File: config.mk
export PLATFORM = asap7
export DESIGN_NAME = pc_sequencer_flat
export DESIGN_NICKNAME = d
export VERILOG_FILES = /design/src/rtl/pc_sequencer_if.sv /design/src/rtl/pc_sequencer.sv /design/src/flat_wrapper.sv
export SDC_FILE = /design/constraint.sdc
export NUM_CORES = 1
export LEC_CHECK = 0
export BUFFER_PORTS_ARGS = -buffer_cell BUFx2_ASAP7_75t_R
export CAP_MARGIN = 30
export CORE_MARGIN = 1
export CORE_UTILIZATION = 35
export CORNER = BC
export DETAILED_ROUTE_END_ITERATION = 6
export PLACE_DENSITY = 0.67
export SYNTH_ARGS = -nofsm -noshare
export SYNTH_HDL_FRONTEND = slang
export SYNTH_SLANG_ARGS = --single-unit
File: constraint.sdc
# times in ps, capacitances in fF
create_clock -name clk -period 525 [get_ports clk]
set_input_delay 105 -clock clk [delete_from_list [all_inputs] [get_ports clk]]
set_output_delay 105 -clock clk [all_outputs]
set_load 1 [all_outputs]
File: src/rtl/pc_sequencer_if.sv
// Increment handshake between pc_sequencer (master, requester) and the
// incrementer (slave). inc_pulse is a one-cycle request strobe. inc_ack is an
// acknowledge pulse of arbitrary width that may be asynchronous to clk.
// adder_sum and adder_carry must be valid while inc_ack is high.
interface pc_sequencer_if;
    logic       inc_pulse;
    logic       inc_ack;
    logic [1:0] adder_sum;
    logic       adder_carry;

    modport master (
        output inc_pulse,
        input  inc_ack,
        input  adder_sum,
        input  adder_carry
    );

    modport slave (
        input  inc_pulse,
        output inc_ack,
        output adder_sum,
        output adder_carry
    );
endinterface

File: src/rtl/pc_sequencer.sv
// Paper-processor control sequencer: 2-bit PC, 4-bit instruction fetch,
// INC via the incrementer handshake, plus JNO, JMP and HLT.
module pc_sequencer #(
    parameter int unsigned TIMEOUT = 8
) (
    input  logic                 clk,
    input  logic                 reset,
    input  logic                 run,
    input  logic [3:0]           instr,
    pc_sequencer_if.master       inc_if,
    output logic [1:0]           pc,
    output logic [1:0]           op,
    output logic                 overflow,
    output logic                 halted,
    output logic                 error,
    output logic [7:0]           steps,
    output logic [2:0]           state_dbg
);

    typedef enum logic [2:0] {
        S_IDLE     = 3'd0,
        S_FETCH    = 3'd1,
        S_EXEC     = 3'd2,
        S_ISSUE    = 3'd3,
        S_WAIT_ACK = 3'd4,
        S_HALT     = 3'd5
    } state_e;

    localparam logic [1:0] OP_INC = 2'b00;
    localparam logic [1:0] OP_JNO = 2'b01;
    localparam logic [1:0] OP_JMP = 2'b10;
    localparam logic [1:0] OP_HLT = 2'b11;
    localparam logic [7:0] TIMEOUT_L = 8'(TIMEOUT);

    state_e     state_q, state_d;
    logic [1:0] pc_q, pc_d;
    logic [1:0] op_q, op_d;
    logic [3:0] ir_q, ir_d;
    logic       ovf_q, ovf_d;
    logic       err_q, err_d;
    logic [7:0] steps_q, steps_d;
    logic [7:0] cnt_q, cnt_d;
    logic       ack_s1_q, ack_s1_d;
    logic       ack_s2_q, ack_s2_d;
    logic       ack_prev_q, ack_prev_d;
    logic       ack_edge;
    logic [7:0] cnt_inc;

    // ack_prev is forced high in ISSUE so an ack already high on entry
    // to WAIT_ACK must drop and rise again before it counts.
    assign ack_edge = ack_s2_q & ~ack_prev_q;
    assign cnt_inc  = cnt_q + 8'd1;

    always_comb begin
        state_d    = state_q;
        pc_d       = pc_q;
        op_d       = op_q;
        ir_d       = ir_q;
        ovf_d      = ovf_q;
        err_d      = err_q;
        steps_d    = steps_q;
        cnt_d      = cnt_q;
        ack_s1_d   = inc_if.inc_ack;
        ack_s2_d   = ack_s1_q;
        ack_prev_d = ack_s2_q;

        case (state_q)
            S_IDLE: begin
                if (run) begin
                    state_d = S_FETCH;
                end
            end
            S_FETCH: begin
                ir_d    = instr;
                op_d    = instr[3:2];
                state_d = S_EXEC;
            end
            S_EXEC: begin
                case (ir_q[3:2])
                    OP_INC: state_d = S_ISSUE;
                    OP_JNO: begin
                        pc_d    = ovf_q ? (pc_q + 2'd1) : ir_q[1:0];
                        steps_d = steps_q + 8'd1;
                        state_d = S_FETCH;
                    end
                    OP_JMP: begin
                        pc_d    = ir_q[1:0];
                        steps_d = steps_q + 8'd1;
                        state_d = S_FETCH;
                    end
                    default: begin
                        steps_d = steps_q + 8'd1;
                        state_d = S_HALT;
                    end
                endcase
            end
            S_ISSUE: begin
                cnt_d      = 8'd0;
                ack_prev_d = 1'b1;
                state_d    = S_WAIT_ACK;
            end
            S_WAIT_ACK: begin
                if (ack_edge) begin
                    pc_d    = inc_if.adder_sum;
                    ovf_d   = ovf_q | inc_if.adder_carry;
                    steps_d = steps_q + 8'd1;
                    state_d = S_FETCH;
                end else begin
                    cnt_d = cnt_inc;
                    if (cnt_inc == TIMEOUT_L) begin
                        err_d   = 1'b1;
                        state_d = S_HALT;
                    end
                end
            end
            S_HALT: begin
                state_d = S_HALT;
            end
            default: state_d = S_IDLE;
        endcase
    end

    always_ff @(posedge clk) begin
        if (reset) begin
            state_q    <= S_IDLE;
            pc_q       <= 2'd0;
            op_q       <= 2'd0;
            ir_q       <= 4'd0;
            ovf_q      <= 1'b0;
            err_q      <= 1'b0;
            steps_q    <= 8'd0;
            cnt_q      <= 8'd0;
            ack_s1_q   <= 1'b0;
            ack_s2_q   <= 1'b0;
            ack_prev_q <= 1'b0;
        end else begin
            state_q    <= state_d;
            pc_q       <= pc_d;
            op_q       <= op_d;
            ir_q       <= ir_d;
            ovf_q      <= ovf_d;
            err_q      <= err_d;
            steps_q    <= steps_d;
            cnt_q      <= cnt_d;
            ack_s1_q   <= ack_s1_d;
            ack_s2_q   <= ack_s2_d;
            ack_prev_q <= ack_prev_d;
        end
    end

    assign inc_if.inc_pulse = (state_q == S_ISSUE);
    assign pc        = pc_q;
    assign op        = op_q;
    assign overflow  = ovf_q;
    assign halted    = (state_q == S_HALT);
    assign error     = err_q;
    assign steps     = steps_q;
    assign state_dbg = state_q;

endmodule

File: src/flat_wrapper.sv
// flat-port wrapper written by rule: the top's interface ports become plain ports
module pc_sequencer_flat 
#(
    parameter int unsigned TIMEOUT = 8
)
  (clk, reset, run, instr, pc, op, overflow, halted, error, steps, state_dbg, inc_if_inc_pulse, inc_if_inc_ack, inc_if_adder_sum, inc_if_adder_carry);
  pc_sequencer_if inc_if_i ();
  input  logic clk;
  input  logic reset;
  input  logic run;
  input  logic [3:0] instr;
  output logic [1:0] pc;
  output logic [1:0] op;
  output logic overflow;
  output logic halted;
  output logic error;
  output logic [7:0] steps;
  output logic [2:0] state_dbg;
  output wire logic [$bits(inc_if_i.inc_pulse)-1:0] inc_if_inc_pulse;
  input wire logic [$bits(inc_if_i.inc_ack)-1:0] inc_if_inc_ack;
  input wire logic [$bits(inc_if_i.adder_sum)-1:0] inc_if_adder_sum;
  input wire logic [$bits(inc_if_i.adder_carry)-1:0] inc_if_adder_carry;
  assign inc_if_inc_pulse = inc_if_i.inc_pulse;
  assign inc_if_i.inc_ack = inc_if_inc_ack;
  assign inc_if_i.adder_sum = inc_if_adder_sum;
  assign inc_if_i.adder_carry = inc_if_adder_carry;
  pc_sequencer #(.TIMEOUT(TIMEOUT)) u_core (.clk(clk), .reset(reset), .run(run), .instr(instr), .inc_if(inc_if_i), .pc(pc), .op(op), .overflow(overflow), .halted(halted), .error(error), .steps(steps), .state_dbg(state_dbg));
endmodule
==> impl_metrics.env, run 1 <==
export IMPL_drtAntennaViolNets=0
export IMPL_grt_max_degree=26
export IMPL_cts_hold_buffers=0
export IMPL_p_leak_nw=16.3
export IMPL_clkTransAtPathRegs_ps=22
export IMPL_post_route_min_period_ps=273
export IMPL_wl_per_cell_um=1.53
export IMPL_grt_pass1_vias=1528
export IMPL_cts_setup_buffers=0
export IMPL_yosysSeqAreaShare_pct=38.9
export IMPL_cts_tree="built"
export IMPL_portBuffers=29
export IMPL_worst_pin_slew_ps=110
export IMPL_areaGrowthSynthToFinish_pct=16.1
export IMPL_vdd_drop_max_v=0.00134
export IMPL_post_place_ws_ps=283
export IMPL_m3_wirelength_um=181
export IMPL_fin_tns_setup_ps=0
export IMPL_synthCells=178
export IMPL_syn_area_per_cell_um2=0.126
export IMPL_drt_first_pass_iters=4
export IMPL_cp_max_fo=8
export IMPL_outcome="finished clean"
export IMPL_critPathRequiredTime_ps=420
export IMPL_die_w_um=10.0
export IMPL_synth_seq_cells=30
export IMPL_async_reset_ff_share_pct=0
export IMPL_track_usage_pct=5.32
export IMPL_synth_nets=189
export IMPL_clock_root_buffer="BUFx2"
export IMPL_finalSetupViolCount=0
export IMPL_drv_cap=0
export IMPL_clock_path_buffers=2
export IMPL_synth_cell_types=31
export IMPL_vias_per_cell=6.12
export IMPL_setup_slack_ps=252
export IMPL_min_path_type="reg2reg"
export IMPL_cp_end_kind="output pin"
export IMPL_dr_wl_m4_um=41
export IMPL_drc_errors=0
export IMPL_synth_top_cells_by_area="DFFHQNx1, OA211x2, AO21x1"
export IMPL_cts_buffers=5
export IMPL_synth_common_cells="DFFHQNx1, INVx1, OA211x2, AO21x1"
export IMPL_die_area_um2=100
export IMPL_die_height_um=10.0
export IMPL_clock_latency_ps=37
export IMPL_nNetsFinal=214
export IMPL_overflow=0
export IMPL_grt_setup_unrepaired="no"
export IMPL_netlist_area_um2=22.5
export IMPL_crit_type="reg2out"
export IMPL_cts_sinks=30
export IMPL_wl_m2_um=167
export IMPL_routed_wl_um=401
export IMPL_drive_above_1_share_pct=40.7
export IMPL_grt_pass1_wl_um=682
export IMPL_slew_headroom_pct=65.6
export IMPL_finalClockSkew_ps=2.87
export IMPL_drt_iter0_markers=65
export IMPL_num_vias=1603
export IMPL_hpwl_um=296
export IMPL_power_density_mw_per_mm2=7070
export IMPL_synth_flop_cell="DFFHQNx1"
export IMPL_htreeDepth=2
export IMPL_yosys_warnings=1
export IMPL_critPathArrivalTime_ps=168
export IMPL_finalMaxSlewViolations=0
export IMPL_synth_top_cell_area_share_pct=38.9
export IMPL_period_share_pct=52.0
export IMPL_fmax_ghz=3.66
export IMPL_num_rows=29
export IMPL_crit_path_start_kind="flip-flop"
export IMPL_hold_viol=0
export IMPL_synthMostInstantiatedCell="DFFHQNx1"
export IMPL_initial_core_util_pct=36.2
export IMPL_antenna_cells=0
export IMPL_synth_area_leader_cell="DFFHQNx1"
export IMPL_design_core_area_um2=62.2
export IMPL_cts_resized_gates=0
export IMPL_ios=30
export IMPL_gp_congestion=0.505
-- final timing paths --
check,startpoint,depth (start not counted),slack [ps],end
min reg2reg,u_core.ack_s1_q$_SDFF_PP0_,1,34,u_core.ack_s2_q$_SDFF_PP0_
max reg2reg,u_core.state_dbg[0]$_SDFFE_PP0P_,4,329,u_core.steps[1]$_SDFFE_PP0P_
max,u_core.state_dbg[1]$_SDFFE_PP0P_,4,252,halted
min,u_core.ack_s1_q$_SDFF_PP0_,1,34,u_core.ack_s2_q$_SDFF_PP0_
-- flip-flops by register name, summed over array words and instances (netlist names) --
| signal | count |
|---|---|
| u_core.overflow | 1 |
| u_core.ack_s2_q | 1 |
| u_core.ack_prev_q | 1 |
| u_core.state_dbg | 3 |
| u_core.ack_s1_q | 1 |
| u_core.pc | 2 |
| u_core.error | 1 |
| u_core.steps | 8 |
| u_core.cnt_q | 8 |
| u_core.ir_q | 4 |
-- through the flow --
step           power, mW  cells  area [um^2]  utilization [%]  hold slack (ps)
3_3_place_gp       0.125    254         25.3             40.7             33.4
2_1_floorplan      0.121    178         22.5                -             32.8
4_1_cts            0.185    262         26.1             42.0             33.6
6_report           0.185    262         26.1             42.0             33.9
3_5_place_dp       0.125    254         25.3             40.7             33.1
5_1_grt            0.189    262         26.1             42.0             34.2
-- cell families (layout without fill, tap and decap cells) --
kind of cell	count (synthesis)	in the layout	synth area share, %
compound gates	53	53	25.7
buf+inv	38	64	10.1
xor+xnor	3	3	2.14
flops	30	30	38.9
simple gates	54	54	23.2
-- layout by cell type (no fill, tap or decap), types with 7 or more instances in the layout --
cell / n
AO21x1: 13
AND2x2: 9
DFFHQNx1: 30
OA211x2: 16
INVx1: 24
NAND2x1: 9
OAI21x1: 9
OR3x1: 7
AND3x1: 7
BUFx2: 35
-- worst max-delay path, cell delays in order (launching register included) --
cell	delay [ps]
DFFHQNx1	53
INVx2	18
OR3x4	37
INVx1	7
BUFx2	13
-- layout make-up --
class / instances / area [um^2]
Tap cell: 58 / 1.69
Clock buffer: 8 / 0.787
Sequential cell: 30 / 8.75
Inverter: 27 / 1.30
Multi-Input combinational cell: 110 / 11.5
Timing Repair Buffer: 29 / 2.11
Fill cell: 336 / 36.0
-- routing by layer --
metal / global-route usage, % / up-vias / part of all wire, %
M2: 12.0 / 845 / 42
M6: 0 / 0 / 0
M5: 1.57 / 0 / 2.2
M4: 3.10 / 17 / 10
M3: 9.49 / 80 / 45
M1: - / 661 / -
M7: 0 / - / 0
-- where the power goes --
part | switching (mW) | internal, mW
combinational | 0.0116 | 0.0139
sequential | 0.00496 | 0.0907
clock | 0.0311 | 0.0326
total | 0.0476 | 0.137
(Power assumes the default switching activity.)
==> inputs of run 2 (changes only) <==
- ABC_AREA: unset -> 1
- PLACE_DENSITY: 0.67 -> 0.68
- clock period: 525 -> 220 ps (I/O delays scaled with it)
==> run 2 against run 1 <==
Net effect: core utilization is 1.9 points higher; setup slack worse by 240 ps; synthesized cell count is 15% higher; final area is 14% higher; sequential power is 140% higher; via count is 2.2% higher; clock-buffer cell count stayed put; non-clock buffer count is 3 higher; wire length is 0.50% lower; register-to-register slack worse by 300 ps; sequential cell count stayed put; cell count is 14% higher; critical endpoint is now inc_if_inc_pulse.
==> impl_metrics.env, run 2 <==
export IMPL_cts_resized_gates=0
export IMPL_cts_buffers=5
export IMPL_hold_viol=0
export IMPL_grt_max_degree=19
export IMPL_wl_per_cell_um=1.34
export IMPL_cell_internal_pwr_uw=389
export IMPL_clock_latency_ps=37
export IMPL_slew_headroom_pct=67.9
export IMPL_finalSetupViolCount=0
export IMPL_drt_iter0_markers=7
export IMPL_syn_area_per_cell_um2=0.123
export IMPL_combPwrFrac_pct=16.2
export IMPL_power_switching_fraction_pct=25.7
export IMPL_nNetsFinal=248
export IMPL_outcome="finished clean"
export IMPL_async_reset_ff_share_pct=0
export IMPL_post_place_ws_ps=29.7
export IMPL_finalClockSkew_ps=2.88
export IMPL_synth_flop_cell="DFFHQNx1"
export IMPL_track_usage_pct=4.91
export IMPL_hpwl_um=312
export IMPL_fill_cells=347
export IMPL_grt_pass1_vias=1672
export IMPL_drc_errors=0
export IMPL_fmax_ghz=4.79
export IMPL_power_density_mw_per_mm2=17600
export IMPL_crit_path_start_kind="flip-flop"
export IMPL_layout_common_cells="BUFx2, DFFHQNx1, INVx1"
export IMPL_num_rows=30
export IMPL_place_area_um2=28.6
export IMPL_yosys_warnings=1
export IMPL_portBuffers=29
export IMPL_seqPwrFrac_pct=43.7
export IMPL_synth_nets=215
export IMPL_synth_common_cells="DFFHQNx1, INVx1, NAND2x1, NOR2x1, AOI21x1"
export IMPL_drtAntennaViolNets=0
export IMPL_m3_wirelength_um=180
export IMPL_overflow=0
export IMPL_cts_sinks=30
export IMPL_ios=30
export IMPL_grt_pass1_wl_um=702
export IMPL_num_vias=1639
export IMPL_drt_first_pass_iters=2
export IMPL_synth_top_cell_area_share_pct=35.0
export IMPL_areaGrowthSynthToFinish_pct=19.1
export IMPL_multi_input_area_um2=14.0
export IMPL_yosysSeqAreaShare_pct=35.0
export IMPL_fin_cells=298
export IMPL_crit_type="reg2out"
export IMPL_cts_hold_buffers=0
export IMPL_critPathArrivalTime_ps=165
export IMPL_htreeDepth=2
export IMPL_finalMaxSlewViolations=0
export IMPL_wl_m2_um=169
export IMPL_design_core_area_um2=67.8
export IMPL_final_common_cell="BUFx2"
export IMPL_setup_slack_ps=11.2
export IMPL_clock_path_buffers=2
export IMPL_dp_cells=290
export IMPL_p_sw_uw=134
export IMPL_vdd_drop_max_v=0.00325
export IMPL_die_height_um=10.4
export IMPL_regArea_um2=8.75
export IMPL_drive_above_1_share_pct=34.5
export IMPL_post_route_min_period_ps=209
export IMPL_dr_wl_m4_um=37
export IMPL_critPathRequiredTime_ps=176
export IMPL_gp_congestion=0.530
export IMPL_antenna_cells=0
export IMPL_netlist_area_um2=25.0
export IMPL_synth_top_cells_by_area="DFFHQNx1, NAND2x1, NOR2x1"
export IMPL_final_design_area_no_fill_um2=29.8
export IMPL_synth_seq_cells=30
export IMPL_worst_pin_slew_ps=103
export IMPL_synthMostInstantiatedCell="DFFHQNx1"
export IMPL_die_area_um2=109
export IMPL_cts_setup_buffers=0
export IMPL_min_path_type="in2reg"
export IMPL_clkTransAtPathRegs_ps=23
export IMPL_drv_cap=0
export IMPL_p_leak_nw=18.7
export IMPL_vias_per_cell=5.50
export IMPL_cts_tree="built"
export IMPL_cp_max_fo=5
export IMPL_fin_tns_setup_ps=0
export IMPL_period_share_pct=94.9
export IMPL_routed_wl_um=399
export IMPL_cp_end_kind="output pin"
export IMPL_die_w_um=10.4
export IMPL_clock_root_buffer="BUFx2"
export IMPL_pwr_share_clk_pct=40.0
export IMPL_synth_cell_types=27
export IMPL_grt_setup_unrepaired="no"
export IMPL_synthCells=204
export IMPL_synth_area_leader_cell="DFFHQNx1"
export IMPL_initial_core_util_pct=36.9
-- run 2: changes by cell type after synthesis, moves of 6 or more --
cell	previous run	this run
NAND2x1	9	27
NOR2x1	4	22
OA211x2	16	3
XOR2x2	0	8
OR3x1	7	0
AOI21x1	6	12
-- run 2: layout make-up --
cell class                      instances  area share, %
Clock buffer                            8           3.87
Inverter                               34           5.68
Multi-Input combinational cell        134           47.2
Sequential cell                        30           29.4
Tap cell                               60           5.88
Timing Repair Buffer                   32           7.99
-- run 2: power by group through the flow --
stage / Combinational, mW / Clock, mW / Sequential, mW
2_1_floorplan: 0.0698 / 0 / 0.237
3_3_place_gp: 0.0853 / 0 / 0.237
3_5_place_dp: 0.0854 / 0 / 0.237
4_1_cts: 0.0857 / 0.213 / 0.229
5_1_grt: 0.0897 / 0.217 / 0.230
6_report: 0.0850 / 0.210 / 0.229
-- run 2: kinds of logic after synthesis --
group / synth area share (%)
flip-flops: 35.0
XOR/XNOR: 5.13
AND/OR/NAND/NOR: 31.7
AO/OA/AOI/OAI: 19.4
buffers and inverters: 8.81
-- run 2: final timing paths --
path	slack, ps	to	cells after the start	start
worst max-delay path	11	inc_if_inc_pulse	4	u_core.state_dbg[2]$_SDFFE_PP0P_
worst min-delay path	17	u_core.ack_s1_q$_SDFF_PP0_	2	inc_if_inc_ack
worst max register to register	27	u_core.steps[7]$_SDFFE_PP0P_	7	u_core.state_dbg[1]$_SDFFE_PP0P_
worst min register to register	34	u_core.ack_s2_q$_SDFF_PP0_	1	u_core.ack_s1_q$_SDFF_PP0_
-- run 2: critical path: stages (launching register included) --
cell and delay (ps):
DFFHQNx1 50, BUFx3 22, NAND2x1 16, NOR2x1 18
BUFx2 20
-- run 2: stage by stage --
step           total power [mW]  util (%)  hold slack (ps)
4_1_cts                   0.527      43.9             15.4
5_1_grt                   0.537      43.9             14.7
3_3_place_gp              0.323      42.2             33.7
3_5_place_dp              0.323      42.2             34.2
2_1_floorplan             0.307         -             32.8
6_report                  0.524      43.9             16.8
-- run 2: routing by layer --
| metal | global-route usage (%) | part of all wire (%) | up-vias |
|---|---|---|---|
| M6 | 0 | 0 | 0 |
| M4 | 2.68 | 9.3 | 13 |
| M2 | 10.6 | 42 | 850 |
| M3 | 9.09 | 45 | 65 |
| M5 | 1.68 | 2.8 | 0 |
| M7 | 0 | 0 | - |
| M1 | - | - | 711 |
